===== config.mk =====
export PLATFORM = ihp-sg13g2
export DESIGN_NAME = c17_bist_flat
export DESIGN_NICKNAME = d
export VERILOG_FILES = /design/src/rtl/c17_bist_if.sv /design/src/rtl/c17_bist.sv /design/src/flat_wrapper.sv
export SDC_FILE = /design/constraint.sdc
export NUM_CORES = 1
export LEC_CHECK = 0
export BUFFER_PORTS_ARGS = -buffer_cell sg13g2_buf_2
export CAP_MARGIN = 20
export CORE_MARGIN = 35
export CORE_UTILIZATION = 62
export CTS_BUF_LIST = sg13g2_buf_8
export CTS_CLUSTER_DIAMETER = 50
export DETAILED_ROUTE_END_ITERATION = 16
export PLACE_DENSITY_LB_ADDON = 0.05
export SLEW_MARGIN = 20
export SYNTH_ARGS = -nofsm -noshare
export SYNTH_HDL_FRONTEND = slang
export SYNTH_SLANG_ARGS = --single-unit
export TNS_END_PERCENT = 1

===== constraint.sdc =====
create_clock -name clk -period 2.1 [get_ports clk]
set_input_delay 0.105 -clock clk [delete_from_list [all_inputs] [get_ports clk]]
set_output_delay 0.105 -clock clk [all_outputs]
set_load 0.03 [all_outputs]

===== src/rtl/c17_bist_if.sv =====
// Bundle between the c17 BIST controller and its environment: run control,
// verdict/status, and the stimulus/response pins of the c17 under test.
interface c17_bist_if;
  logic       start;
  logic       busy;
  logic       done;
  logic       pass;
  logic [7:0] err_count;
  logic [4:0] first_fail;
  logic       N1;
  logic       N2;
  logic       N3;
  logic       N6;
  logic       N7;
  logic       N22;
  logic       N23;

  modport master (
    input  start, N22, N23,
    output busy, done, pass, err_count, first_fail, N1, N2, N3, N6, N7
  );

  modport slave (
    output start, N22, N23,
    input  busy, done, pass, err_count, first_fail, N1, N2, N3, N6, N7
  );
endinterface


===== src/rtl/c17_bist.sv =====
// Exhaustive BIST for the ISCAS c17 circuit: sweeps vector indices, compares
// delayed responses against an on-chip golden model and reports a verdict.
module c17_bist #(
  parameter int unsigned LATENCY = 1,
  parameter int unsigned NUM_VEC = 32
) (
  input  logic              clk,
  input  logic              rst,
  c17_bist_if.master        bus
);

  localparam int unsigned IW = 5;
  localparam int unsigned CW = 2;
  localparam int unsigned EW = 8;

  typedef enum logic [1:0] {
    S_IDLE  = 2'd0,
    S_RUN   = 2'd1,
    S_DRAIN = 2'd2,
    S_DONE  = 2'd3
  } state_t;

  state_t         r_state;
  state_t         w_next;
  logic           w_busy_nxt;
  logic           w_done_nxt;
  logic           w_pass_ld;

  logic [IW-1:0]  r_vec;
  logic [CW-1:0]  r_drain;
  logic           r_busy;
  logic           r_done;
  logic           r_pass;
  logic [EW-1:0]  r_err;
  logic [IW-1:0]  r_ff;

  // Expected-response pipeline; depth matches the DUT round trip
  logic [LATENCY-1:0] r_pv;
  logic [1:0]         r_pe [LATENCY];
  logic [IW-1:0]      r_pi [LATENCY];

  logic           w_last;
  logic           w_drain_end;
  logic           w_n10, w_n11, w_n16, w_n19;
  logic [1:0]     w_exp;
  logic           w_miss;
  logic [EW-1:0]  w_err_nxt;

  assign w_last      = (r_vec == IW'(NUM_VEC - 1));
  assign w_drain_end = (r_drain == '0);

  // Golden c17 evaluated on the vector currently driven onto N1..N7
  assign w_n10 = ~(r_vec[4] & r_vec[2]);
  assign w_n11 = ~(r_vec[2] & r_vec[1]);
  assign w_n16 = ~(r_vec[3] & w_n11);
  assign w_n19 = ~(w_n11 & r_vec[0]);
  assign w_exp = {~(w_n10 & w_n16), ~(w_n16 & w_n19)};

  assign w_miss    = r_pv[LATENCY-1] && ({bus.N22, bus.N23} != r_pe[LATENCY-1]);
  assign w_err_nxt = (w_miss && (r_err != '1)) ? r_err + EW'(1) : r_err;

  always_ff @(posedge clk) begin
    if (rst) r_state <= S_IDLE;
    else     r_state <= w_next;
  end

  always_comb begin
    w_next     = r_state;
    w_pass_ld  = 1'b0;
    case (r_state)
      S_IDLE:  if (bus.start) w_next = S_RUN;
      S_RUN:   if (w_last) w_next = S_DRAIN;
      S_DRAIN: if (w_drain_end) begin
                 w_next    = S_DONE;
                 w_pass_ld = 1'b1;
               end
      S_DONE:  w_next = S_IDLE;
      default: w_next = S_IDLE;
    endcase
    w_busy_nxt = (w_next == S_RUN) || (w_next == S_DRAIN);
    w_done_nxt = (w_next == S_DONE);
  end

  always_ff @(posedge clk) begin
    if (rst) begin
      r_vec   <= '0;
      r_drain <= '0;
      r_busy  <= 1'b0;
      r_done  <= 1'b0;
      r_pass  <= 1'b0;
      r_err   <= '0;
      r_ff    <= '0;
      for (int k = 0; k < LATENCY; k++) begin
        r_pv[k] <= 1'b0;
        r_pe[k] <= '0;
        r_pi[k] <= '0;
      end
    end else begin
      // Only vectors presented in RUN carry valid; everything else is a bubble
      r_pv[0] <= (r_state == S_RUN);
      r_pe[0] <= w_exp;
      r_pi[0] <= r_vec;
      for (int k = 1; k < LATENCY; k++) begin
        r_pv[k] <= r_pv[k-1];
        r_pe[k] <= r_pe[k-1];
        r_pi[k] <= r_pi[k-1];
      end

      r_busy <= w_busy_nxt;
      r_done <= w_done_nxt;

      if (w_miss) begin
        r_err <= w_err_nxt;
        if (r_err == '0) r_ff <= r_pi[LATENCY-1];
      end
      // The last response is compared on the same edge that enters DONE
      if (w_pass_ld) r_pass <= (w_err_nxt == '0);

      case (r_state)
        S_IDLE: begin
          if (bus.start) begin
            r_vec  <= '0;
            r_err  <= '0;
            r_ff   <= '0;
            r_pass <= 1'b0;
          end
        end
        S_RUN: begin
          if (w_last) begin
            r_vec   <= '0;
            r_drain <= CW'(LATENCY - 1);
          end else begin
            r_vec <= r_vec + IW'(1);
          end
        end
        S_DRAIN: begin
          if (!w_drain_end) r_drain <= r_drain - CW'(1);
        end
        default: ;
      endcase
    end
  end

  assign bus.N1         = r_vec[4];
  assign bus.N2         = r_vec[3];
  assign bus.N3         = r_vec[2];
  assign bus.N6         = r_vec[1];
  assign bus.N7         = r_vec[0];
  assign bus.busy       = r_busy;
  assign bus.done       = r_done;
  assign bus.pass       = r_pass;
  assign bus.err_count  = r_err;
  assign bus.first_fail = r_ff;

endmodule


===== src/flat_wrapper.sv =====
// flat-port wrapper written by rule: the top's interface ports become plain ports
module c17_bist_flat 
#(
  parameter int unsigned LATENCY = 1,
  parameter int unsigned NUM_VEC = 32
)
  (clk, rst, bus_start, bus_N22, bus_N23, bus_busy, bus_done, bus_pass, bus_err_count, bus_first_fail, bus_N1, bus_N2, bus_N3, bus_N6, bus_N7);
  c17_bist_if bus_i ();
  input  logic clk;
  input  logic rst;
  input wire logic [$bits(bus_i.start)-1:0] bus_start;
  input wire logic [$bits(bus_i.N22)-1:0] bus_N22;
  input wire logic [$bits(bus_i.N23)-1:0] bus_N23;
  output wire logic [$bits(bus_i.busy)-1:0] bus_busy;
  output wire logic [$bits(bus_i.done)-1:0] bus_done;
  output wire logic [$bits(bus_i.pass)-1:0] bus_pass;
  output wire logic [$bits(bus_i.err_count)-1:0] bus_err_count;
  output wire logic [$bits(bus_i.first_fail)-1:0] bus_first_fail;
  output wire logic [$bits(bus_i.N1)-1:0] bus_N1;
  output wire logic [$bits(bus_i.N2)-1:0] bus_N2;
  output wire logic [$bits(bus_i.N3)-1:0] bus_N3;
  output wire logic [$bits(bus_i.N6)-1:0] bus_N6;
  output wire logic [$bits(bus_i.N7)-1:0] bus_N7;
  assign bus_i.start = bus_start;
  assign bus_i.N22 = bus_N22;
  assign bus_i.N23 = bus_N23;
  assign bus_busy = bus_i.busy;
  assign bus_done = bus_i.done;
  assign bus_pass = bus_i.pass;
  assign bus_err_count = bus_i.err_count;
  assign bus_first_fail = bus_i.first_fail;
  assign bus_N1 = bus_i.N1;
  assign bus_N2 = bus_i.N2;
  assign bus_N3 = bus_i.N3;
  assign bus_N6 = bus_i.N6;
  assign bus_N7 = bus_i.N7;
  c17_bist #(.LATENCY(LATENCY), .NUM_VEC(NUM_VEC)) u_core (.clk(clk), .rst(rst), .bus(bus_i));
endmodule

Word level (Yosys, flattened, before mapping). Memory sizes are Yosys's and may differ from the RTL's. Index checks and enable logic that the tools add are counted.

Bits in registers: 26. Memory bits (writable): 7. Input port bits: 5. Output and inout port bits: 21. Logic and storage cells: 81. Memories: 2.

Memories: u_core.r_pi (depth 1, bits a word 5, read ports 1, clocked after Yosys merged registers in 0, wr ports 1, line c17_bist.sv:40) `logic [IW-1:0] r_pi [LATENCY];`; u_core.r_pe (depth 1, bits a word 2, read ports 1, clocked after Yosys merged registers in 0, wr ports 1, line c17_bist.sv:39) `logic [1:0] r_pe [LATENCY];`.

$add $sub $neg: 3. Equality and inequality tests: 12. Multiplexer cells: 30. Bitwise logic cells: 12. Reduce and logical (&&, ||, !) cells: 13.

Operator list (count): 5-bit two-way mux (7); 8-bit two-way mux (4); 8-bit logical NOT (2); 2-bit two-way mux (6); 1-bit two-way mux (10); 5-bit one-hot mux with 2 select lines (1); 8-bit by 1-bit adder with 8-bit output (second input constant) (1); 2-bit == test (second input constant) (4); 8-bit inequality test (second input constant) (1); 2-bit one-hot mux with 4 select lines (1); 1-bit bitwise AND (6); 1-bit inverter (6); 5-bit by 1-bit adder with 5-bit output (second input constant) (1); 5-bit == test (second input constant) (1); 5-bit OR reduction (1); 2-bit by 1-bit == test with 1-bit output (second input constant) (2); 2-bit logical NOT (2); 2-bit inequality test (second input constant) (2); 2-bit one-hot mux with 2 select lines (1); 2-bit nonzero test (2); 3-bit AND reduction (1); 1-bit logical AND (2); 2-bit by 1-bit inequality test with 1-bit output (second input constant) (1); 2-bit inequality test (1); 4 further kinds (4).

Depth between registers and ports, before layout. Gate-level depths: netlist of the first run.

Depth in word-level cells: 8. Gate-level depth with buffers: 5. Gate-level depth less buffers: 4.

Least setup slack after synthesis of the first run. No wires, ideal clock.

Path type: register -> register. Start: reg u_core.r_err[2] (netlist: u_core.bus.err_count[2]). End: reg u_core.r_err[4] (netlist: u_core.bus.err_count[4]). Library setup time: 0.124 ns. Data arrival time: 0.885 ns. Required time: 1.976 ns. Path slack: 1.090 ns. Stages on the path, launching flop included: 6. Buffers on the path: 1. Clock period less this slack: 1.010 ns. Cells stage by stage: dfrbpq_1 and4_1 buf_4 a221oi_1 a21o_1 a21oi_1.

Word-level cells in the longest chain between the ends: 6. Elaborated cells on any way between the ends: 7. Those cells by class: add/sub (1); eq/ne (1); mux (4); reduce/logical (1).

Ends and longest elaborated chain: start: declaration (line c17_bist.sv:34) `logic [EW-1:0] r_err;`; start signal: assignment (line c17_bist.sv:113) `r_err <= w_err_nxt;`; branches (longest 2 deep; another with 8-bit by 1-bit adder with 8-bit output); 8-bit two-way mux (*) (line c17_bist.sv:60) `assign w_err_nxt = (w_miss && (r_err != '1)) ? r_err + EW'(1) : r_err;`; 8-bit two-way mux (*) (line c17_bist.sv:112) `if (w_miss) begin`; 8-bit two-way mux (line c17_bist.sv:121) `if (bus.start) begin`; 8-bit two-way mux (*) (line c17_bist.sv:119) `case (r_state)`.

Every way passes the cells marked *. A chain may end at the register's enable or synchronous reset.

Worst setup path in the final report of the first run.
Start: reg u_core.r_err[0] (netlist: u_core.bus.err_count[0]). End: reg u_core.r_err[3] (netlist: u_core.bus.err_count[3]).

The elaborated chain is that of the path after synthesis.

==> impl_results.md, run 1 <==
- Xor and xnor area share after synthesis: under 10%
- Worst slew pin tran: 0.386 ns
- Tap Count: 0
- Post-DP HPWL: 3820 um
- Power Dens Cells: 398 nW/um2
- Post_cts resized: 0
- Top cell type's share of synthesized area: 56.3%
- CTS buffer count: 9
- Most area-consuming cells after synthesis: dfrbpq_1 56%, and2_1 5.4%, a21oi_1 4.7%, mux2_1 3.8%, nor2b_1 3.8%
- Fin. Hold Viols: 0
- Pleak: 0.0712 uW
- Share of cells above drive strength 1: about 15%
- Vias in the first global route: 1,212
- I/O Buffers: 25
- Setup Fix Bufs, Post-CTS: 0
- Grt ovf: 0
- Largest family of logic cells by synthesized area: simple AND/OR/NAND/NOR gates
- Final Slew Violations: 0
- VDD IR max: 3520 uV
- Drt first pass iters: 4
- Metal2 usage: 8.72%
- Fill cell count: between 150 and 200
- Post-synthesis compound-gate area fraction: about a tenth
- Initial core utilization: 66.0%
- Simple-gate portion of the synthesized area: 24.9%
- Die W: between 100 and 150 um
- Post-layout nets: 235
- Crit path required time: 2.15 ns
- Cell Area, Synth: roughly 2900 um2
- Relative slew slack: about 85%
- Grt Metal4 use: 0.0918%
- Reg clk slew, reported paths: 0.03 ns
- Achievable Freq: 947 MHz
- ANT cells: 0
- Via count: 1,247
- Io pins: 26
- Area leader, netlist: dfrbpq_1
- #FFs+latches synth: 33
- Arr. time, crit path: 1.10 ns
- Yosys cell types: 27
- Post-Route Setup TNS: 0 ns
- Metal3 GRT Util: between 5 and 6%
- Row count: 17
- Total of max-cap violations: 0
- RSZ-0062 raised after global routing: no
- Total GRT Usage: 3.53%
- Setup CP Type: reg -> reg
- Routability congestion estimate: 0.493
- Post-synthesis sequential area ratio: 56.3%
- Placed cells: 219
- Final Critical Period: 1.06 ns
- Crit path max fanout: 6
- Finish-stage setup viols: 0
- Outcome: complete, no violations
- Die height: 138 um
- Vias per cell: 5.31
- Worst setup SP type: flip-flop
- Initial antenna violation count: 0
- DP Area: 3310 um2
- Clock Root Buffer: buf_8
- Antenna-violating nets left: 0
- Drt wl/cell: 20.9 um
- Multiplexer share of the synthesized area: 3.79%
- Final Routed Wirelength: 4920 um
- Final Non-Filler Cells: 235
- CTS sink count: 33
- # hold bufs at CTS: 0
- Global-route wire length before repair: around 7500 um
- Worst skew pair latency: between 0.15 and 0.2 ns
- Top FF cell, synth: dfrbpq_1
- Final period utilization: between 50% and 60%
- Syn Area/Cell: roughly 18 um2
- H-tree Lvls: 3
- CTS tree: done
- 1st-iter DRT viols: 60
- Largest net degree at the start of global routing: 9
- # DRC: 0
- Post-Layout Inst Area: 3560 um2
- Critical path endpoint category: flip-flop
- Core area: ~4300 um2
- Top Usage Layer GRT: Metal2
- Die outline area: 19,100 um2
- Clock skew: 0.00161 ns
- Syn-to-layout area delta: 24.1%
- Pins over their fanout limit: 0
- Synth Instances: 163
- Warnings from Yosys: 1
- CTS Buffer Depth: 2
- Min-Delay Path Class: in -> reg
-- layout by cell type (no fill, tap or decap), types with 6 or more instances in the layout --
cell type  synthesis  final
a21oi_1           15     15
and2_1            17     17
buf_2              2     25
buf_8              0      9
dfrbpq_1          33     33
inv_1              7     14
mux2_1             6      6
nand3_1            8      8
nor2_1            14     14
nor2b_1           12     12
o21ai_1            8      8
tiehi              1     33
-- metrics by stage --
step                power, uW  setup slack (ns)  utilization [%]  hold slack (ns)
floorplan                 906              1.09                -            0.318
global placement          918              1.10             76.1            0.294
detailed placement        919              1.08             76.1            0.294
CTS                      1420              1.07             81.9            0.184
global route             1460             0.998             81.9            0.193
finish                   1420              1.04             81.9            0.188
-- layer usage --
layer	vias up	wire length (um)	part of all wire (%)
Metal5	-	1	0.020
Metal4	2	121	2.5
Metal3	23	2060	42
Metal2	533	2730	56
Metal1	689	-	-
-- synth_stat cells, types with 4 or more instances --
cell type	count
dfrbpq_1	33
and2_1	17
a21oi_1	15
nor2_1	14
nor2b_1	12
nand3_1	8
o21ai_1	8
inv_1	7
mux2_1	6
nand2_1	5
nor3_1	5
nand2b_1	4
-- worst max-delay path: stages, from the launching register on --
cell and delay, ns:
dfrbpq_1 0.23, nand3_1 0.14, a21oi_1 0.25, nand3_1 0.17, mux2_1 0.16
-- power breakdown --
group	switching, uW	internal, uW
Clock	178	324
Sequential	3.93	861
Combinational	33.5	15.5
-- area by class of cell --
cell class	count	area [um2]	area share, %
flip-flops and latches	33	1620	45.4
inverters	7	38.1	1.07
clock inverters	7	38.1	1.07
clock buffers	9	212	5.96
repair buffers	30	263	7.39
multi-input cells	116	1150	32.4
tie cells	33	240	6.72
-- registers in the layout, summed over array words and instances, names as in the netlist --
signal and count:
u_core.bus.pass 1, u_core.r_state 2, u_core.r_vec 5, u_core.r_pv 1, u_core.bus.busy 1, u_core.r_drain 2
u_core.bus.first_fail 5, u_core.bus.err_count 8, u_core.bus.done 1, u_core.r_pe 2, u_core.r_pi 5
-- cell families (layout without fill, tap and decap cells) --
| logic type | after synthesis | count (layout) |
|---|---|---|
| DFF | 33 | 33 |
| buffers and inverters | 13 | 53 |
| muxes | 6 | 6 |
| xor gates and xnor gates | 3 | 3 |
| other | 1 | 33 |
| and+or+nand+nor | 78 | 78 |
| AOI/OAI and AO/OA | 29 | 29 |
-- path summary, 6_finish.rpt --
kind,start,endpoint,slack [ns],depth (start not counted)
worst max-delay path,u_core.bus.err_count[0]$_SDFF_PP0_,u_core.bus.err_count[3]$_SDFF_PP0_,1.04,4
worst max register to register,u_core.bus.err_count[0]$_SDFF_PP0_,u_core.bus.err_count[3]$_SDFF_PP0_,1.04,4
worst min-delay path,rst,u_core.bus.err_count[0]$_SDFF_PP0_,0.19,4
worst min register to register,u_core.bus.pass$_SDFF_PP0_,u_core.bus.pass$_SDFF_PP0_,0.30,2
No activity file was read; power rests on OpenSTA's default activity.
==> run 2: changes to the inputs <==
--- a/config.mk
+++ b/config.mk
@@ -5,10 +5,11 @@
 export SDC_FILE = /design/constraint.sdc
 export NUM_CORES = 1
 export LEC_CHECK = 0
+export ABC_AREA = 1
 export BUFFER_PORTS_ARGS = -buffer_cell sg13g2_buf_2
 export CAP_MARGIN = 20
 export CORE_MARGIN = 35
-export CORE_UTILIZATION = 62
+export CORE_UTILIZATION = 52
 export CTS_BUF_LIST = sg13g2_buf_8
 export CTS_CLUSTER_DIAMETER = 50
 export DETAILED_ROUTE_END_ITERATION = 16
==> constraint.sdc (replaced) <==
create_clock -name clk -period 0.95 [get_ports clk]
set_input_delay 0.0475 -clock clk [delete_from_list [all_inputs] [get_ports clk]]
set_output_delay 0.0475 -clock clk [all_outputs]
set_load 0.03 [all_outputs]
==> impl_results.md, run 2 <==
- CTS sink count: 33
- Final period utilization: 109%
- Global-route wire length before repair: 8670 um
- Relative slew slack: 90.1%
- RSZ-0062 raised after global routing: yes
- Worst setup SP type: flip-flop
- # DRC: 0
- Top FF cell, synth: dfrbpq_1
- Grt ovf: 0
- Most frequent cell after synthesis: nor2_1
- Clock Root Buffer: buf_8
- Initial antenna violation count: 0
- Crit path max fanout: 2
- Die height: roughly 140 um
- Achievable Freq: 964 MHz
- Min-Delay Path Class: in -> reg
- Placed cells: approximately 260
- Multi-input gate area: between 1000 and 1500 um2
- Top cell type's share of synthesized area: roughly 57%
- Post-layout nets: around 280
- Post-synthesis sequential area ratio: 57.4%
- Syn Area/Cell: 15.9 um2
- Crit path required time: 1.00 ns
- Power Dens Cells: around 840 nW/um2
- Worst r2r src: u_core.r_pe[0][0]$_SDFF_PP0_
- Clock skew: 0.00281 ns
- Core area: 5000 um2
- Vias per cell: 5.05
- Area leader, netlist: dfrbpq_1
- Beginning of the worst hold path: rst
- Commonest cells in the netlist: 35 x nor2_1, 33 x dfrbpq_1, 27 x inv_1
- Drt first pass iters: 5
- Worst-case reg-to-reg path depth: 11
- Total of max-cap violations: 0
- Antenna-violating nets left: 0
- Die W: 144 um
- Die outline area: 20,600 um2
- Cell Area, Synth: 2820 um2
- Reg area: 1630 um2
- Worst slew pin tran: 0.249 ns
- ANT cells: 0
- Critical path endpoint category: flip-flop
- Pins over their fanout limit: 0
- Routability congestion estimate: 0.497
- CTS buffer count: 9
- Final Worst Setup Slack: -0.0875 ns
- Synth Instances: 177
- Arr. time, crit path: 1.08 ns
- Final Non-Filler Cells: 278
- Setup CP Type: reg -> reg
- I/O Buffers: 25
- Failing checks: setup timing
- RR Endpoint: u_core.bus.pass$_SDFF_PP0_
- Most common cell after layout, fill and taps aside: tiehi
- CTS Buffer Depth: 2
- Drt wl/cell: 20.1 um
- Worst skew pair latency: 0.17 ns
- Tap Count: 0
- Initial core utilization: 56.4%
- Syn-to-layout area delta: 36.3%
- Via count: around 1,400
- Metal4 wire len: 196 um
- Fin. Hold Viols: 0
- Post-DP HPWL: 4200 um
- Hold depth: 2
- 1st-iter DRT viols: 116
- Most area-consuming cells after synthesis: dfrbpq_1 57%, nor2_1 9.0%, inv_1 5.2%, nand2_1 4.6%, nand2_2 3.1%
- FF-to-FF setup slack: -0.09 ns
- Finish-stage setup viols: 11
- Largest register FFs: 8
- H-tree Lvls: 3
- #FFs+latches synth: 33
- WL Metal2: 3100 um
- Reg clk slew, reported paths: 0.03 ns
- Final Routed Wirelength: 5590 um
- Most frequent cells in the layout: 33 x tiehi, 32 x inv_1, 29 x buf_1
- WL Metal3: 2290 um
- Power consumption: 3230 uW
- Io pins: 26
- Largest net degree at the start of global routing: 9
- Warnings from Yosys: 1
- Final Slew Violations: 0
- Yosys cell types: 25
- Share of cells above drive strength 1: between 20 and 30%
- CTS tree: done
- Row count: 18
- Pleak: 0.0953 uW
- Final Critical Period: 1.04 ns
- Total GRT Usage: 3.86%
- Outcome: finished, violations left
- VDD IR max: roughly 10000 uV
- Vias in the first global route: 1,409
- Worst Hold End: u_core.bus.busy$_SDFF_PP0_
- Fill cell count: roughly 220
[run 2: cell families (layout without fill, tap and decap cells)]
family / count (synthesis) / after routing / share of synthesized area (%)
other: 1 / 33 / 0.258
buffers and inverters: 32 / 101 / 6.57
and+or+nand+nor: 88 / 88 / 26.9
xor gates and xnor gates: 2 / 2 / 1.03
DFF: 33 / 33 / 57.4
AOI/OAI and AO/OA: 21 / 21 / 7.85
[run 2: metrics by stage]
stage	setup slack, ns	cell area, um2	TNS, ns	hold slack [ns]	util (%)
after detailed placement	-0.0857	3450	-0.515	0.223	69.0
after CTS	-0.0882	3770	-0.607	0.0438	75.5
after global routing	-0.177	3840	-1.63	0.0525	76.8
after global placement	-0.0567	3450	-0.127	0.225	69.0
final	-0.0875	3840	-0.576	0.0491	76.8
after floorplan	-0.0216	3060	-0.120	0.250	-
[run 2: metal layers]
metal	GRT usage, %	share of wire (%)	vias to the layer above
Metal5	0	0	-
Metal3	5.82	41	43
Metal4	0	3.5	0
Metal1	-	-	750
Metal2	10.1	55	612
[run 2: power by group]
part / switching (uW) / internal, uW
combinational: 106 / 54.5
sequential: 13.1 / 1920
clock: 413 / 716
[run 2: critical path, stage by stage (launching register included)]
cell,delay (ns)
dfrbpq_1,0.18
xnor2_1,0.13
buf_1,0.11
buf_1,0.07
nand2_1,0.06
nand3_1,0.05
nand2_1,0.06
nand2_2,0.05
nand2_2,0.05
nor2_2,0.05
nand2_2,0.05
a21oi_2,0.05
[run 2: final cells by class]
type | instances | share of cell area [%]
Clock buffer | 9 | 5.53
Clock inverter | 7 | 0.992
Inverter | 28 | 4.21
Multi-Input combinational cell | 111 | 28.0
Sequential cell | 33 | 42.5
Tie cell | 33 | 6.24
Timing Repair Buffer | 57 | 12.5
[run 2: what timing repair did]
action / in CTS / in global routing
pin swaps: 9 / 9
setup buffers: 4 / 3
hold buffers: 0 / 0
gates resized for setup: 10 / 12
endpoints found under the setup margin: 11 / 19
[run 2: worst max-delay path by stage]
stage                                       startpoint                                 end  slack (ns)  cells after the start
CTS                       u_core.r_pe[0][1]$_SDFF_PP0_  u_core.bus.err_count[4]$_SDFF_PP0_       -0.09                      7
global route              u_core.r_pe[0][1]$_SDFF_PP0_          u_core.bus.pass$_SDFF_PP0_       -0.18                      8
floorplan           u_core.bus.err_count[3]$_SDFF_PP0_          u_core.bus.pass$_SDFF_PP0_       -0.02                     10
global placement          u_core.r_pe[0][0]$_SDFF_PP0_          u_core.bus.pass$_SDFF_PP0_       -0.06                      7
detailed placement        u_core.r_pe[0][0]$_SDFF_PP0_          u_core.bus.pass$_SDFF_PP0_       -0.09                      7
finish                    u_core.r_pe[0][0]$_SDFF_PP0_          u_core.bus.pass$_SDFF_PP0_       -0.09                     11
==> run 3: changes to the inputs <==
--- a/config.mk
+++ b/config.mk
@@ -9,8 +9,7 @@
 export BUFFER_PORTS_ARGS = -buffer_cell sg13g2_buf_2
 export CAP_MARGIN = 20
 export CORE_MARGIN = 35
-export CORE_UTILIZATION = 52
-export CTS_BUF_LIST = sg13g2_buf_8
+export CORE_UTILIZATION = 50
 export CTS_CLUSTER_DIAMETER = 50
 export DETAILED_ROUTE_END_ITERATION = 16
 export PLACE_DENSITY_LB_ADDON = 0.05
==> impl_results.md, run 3 (same netlist as run 2, synthesis figures left out) <==
- Outcome: finished, violations left
- Failing checks: setup timing
- Total of max-cap violations: 0
- Die height: 145 um
- I/O Buffers: 25
- Power Dens Cells: 757 nW/um2
- Arr. time, crit path: ~1.1 ns
- WL Metal2: roughly 2800 um
- Relative slew slack: 90.1%
- Crit-path cells: buf_1 > nand2_1 > inv_1 > a21oi_2 > nand2_2 > buf_2 > nor2b_2 > nand2_2 > a21oi_2
- 1st-iter DRT viols: 62
- Total GRT Usage: under 10%
- Combinational power share: 5.3%
- Critical path endpoint category: flip-flop
- Metal3 GRT Util: 5.59%
- Global-route wire length before repair: 8010 um
- Vias per cell: a little under 5
- Final Non-Filler Cells: 274
- Achievable Freq: 960 MHz
- Grt ovf: 0
- ANT cells: 0
- Initial antenna violation count: 0
- Placed cells: 255
- Critical Path Max Stage Delay: ~0.2 ns
- Metal4 wire len: between 100 and 150 um
- Row count: 19
- Post-layout nets: 274
- Antenna-violating nets left: 0
- Io pins: 26
- Reg power frac: 69.3%
- Core area: 5380 um2
- Crit path max fanout: 5
- Top Usage Layer GRT: Metal2
- Routability congestion estimate: 0.499
- Pins over their fanout limit: 0
- Vias in the first global route: about 1,300
- Grt Metal4 use: 0.0623%
- Crit path required time: 1.04 ns
- Setup CP Type: reg -> reg
- Finish-stage setup viols: 7
- Min-Delay Path Class: in -> reg
- Final Routed Wirelength: ~5100 um
- Die W: 145 um
- Switching share of power: between 10% and 20%
- Net switching power: 451 uW
- Final Critical Period: around 1.0 ns
- Largest register FFs: 8
- Most frequent cells in the layout: 33 x inv_1, 33 x nor2_1, 33 x tiehi
- CTS Buffer Depth: 2
- Final Worst Setup Slack: -0.0919 ns
- Clock skew: 0.00556 ns
- H-tree Lvls: 3
- RSZ-0062 raised after global routing: yes
- Worst setup SP type: flip-flop
- Drt wl/cell: 18.6 um
- Worst skew pair latency: 0.22 ns
- P_int: 2340 uW
- Reg clk slew, reported paths: 0.04 ns
- Worst slew pin tran: 0.248 ns
- Clock power frac: between 20% and 30%
- WL Metal3: roughly 2200 um
- Post-DP HPWL: 4050 um
- Clock Root Buffer: buf_4
- # DRC: 0
- CTS buffer count: 9
- VDD IR max: ~6300 uV
- CTS sink count: 33
- Final Slew Violations: 0
- Metal2 usage: 7.95%
- CTS tree: done
- Final period utilization: 110%
- Drt first pass iters: 4
- Syn-to-layout area delta: 30.7%
- Initial core utilization: a little over half
- Share of cells above drive strength 1: between 20 and 30%
- Pleak: 0.123 uW
- Fin. Hold Viols: 0
- Via count: 1,324
- Largest net degree at the start of global routing: 9
- Die outline area: 21,000 um2
- Tap Count: 0
- Util after Layout: between 60% and 70%
- Slowest cell on crit path: dfrbpq_2
==> run 3: changes by cell type in the layout (fill, tap and decap cells not counted), moves of 3 or more <==
cell,delta
buf_1,-4
buf_4,+9
buf_8,-10
nor2_1,+5
nor2_2,-5
nor3_1,+3
nor3_2,-3
==> run 3: layout make-up <==
cell class,instances,area [um2]
clock inverter,7,38.1
sequential,33,1630
timing repair buffer,53,443
fill,267,1700
tie,33,240
multi-input combinational,111,1040
clock buffer,9,131
inverter,28,160
==> run 3: repair_timing <==
item	in CTS	in global routing
setup buffers	2	0
pin swaps	2	2
gates resized for setup	4	7
hold buffers	1	0
endpoints found under the hold margin	3	0
setup endpoints to repair	12	18
==> run 3: power by group through the flow <==
stage | clock [uW] | combinational [uW] | sequential (uW)
after floorplan | 0 | 77.6 | 1970
after global placement | 0 | 138 | 1950
after detailed placement | 0 | 140 | 1950
after CTS | 734 | 145 | 1930
after global routing | 794 | 163 | 1930
final | 710 | 146 | 1930
==> run 3: worst max-delay path, delay by kind of cell (launching register included) <==
family	cells	cell delay [ns]
buffers and inverters	3	0.23
DFF	1	0.20
and+or+nand+nor	4	0.31
AOI/OAI and AO/OA	2	0.18
==> run 3: metrics by stage <==
stage / worst slack [ns] / instance area [um2] / TNS [ns] / power [uW] / hold WS (ns)
after global routing: -0.163 / 3680 / -1.27 / 2890 / 0.187
after CTS: -0.0589 / 3660 / -0.182 / 2810 / 0.173
final: -0.0919 / 3680 / -0.375 / 2790 / 0.182
after detailed placement: -0.0999 / 3440 / -0.440 / 2090 / 0.216
after global placement: -0.0793 / 3440 / -0.216 / 2090 / 0.213
after floorplan: -0.0216 / 3060 / -0.120 / 2050 / 0.250
==> run 3: path summary, 6_finish.rpt <==
kind,from,end,slack [ns],cells after the start
max,u_core.bus.err_count[7]$_SDFF_PP0_,u_core.bus.err_count[7]$_SDFF_PP0_,-0.09,9
min,bus_start,u_core.r_state[0]$_SDFF_PP0_,0.18,4
max reg2reg,u_core.bus.err_count[7]$_SDFF_PP0_,u_core.bus.err_count[7]$_SDFF_PP0_,-0.09,9
min reg2reg,u_core.r_drain[1]$_SDFFE_PP0P_,u_core.r_drain[1]$_SDFFE_PP0P_,0.30,2
==> run 3: metal layers <==
| layer | share of wire, % | vias up |
|---|---|---|
| Metal5 | 0 | - |
| Metal1 | - | 742 |
| Metal4 | 2.0 | 0 |
| Metal2 | 55 | 563 |
| Metal3 | 43 | 19 |
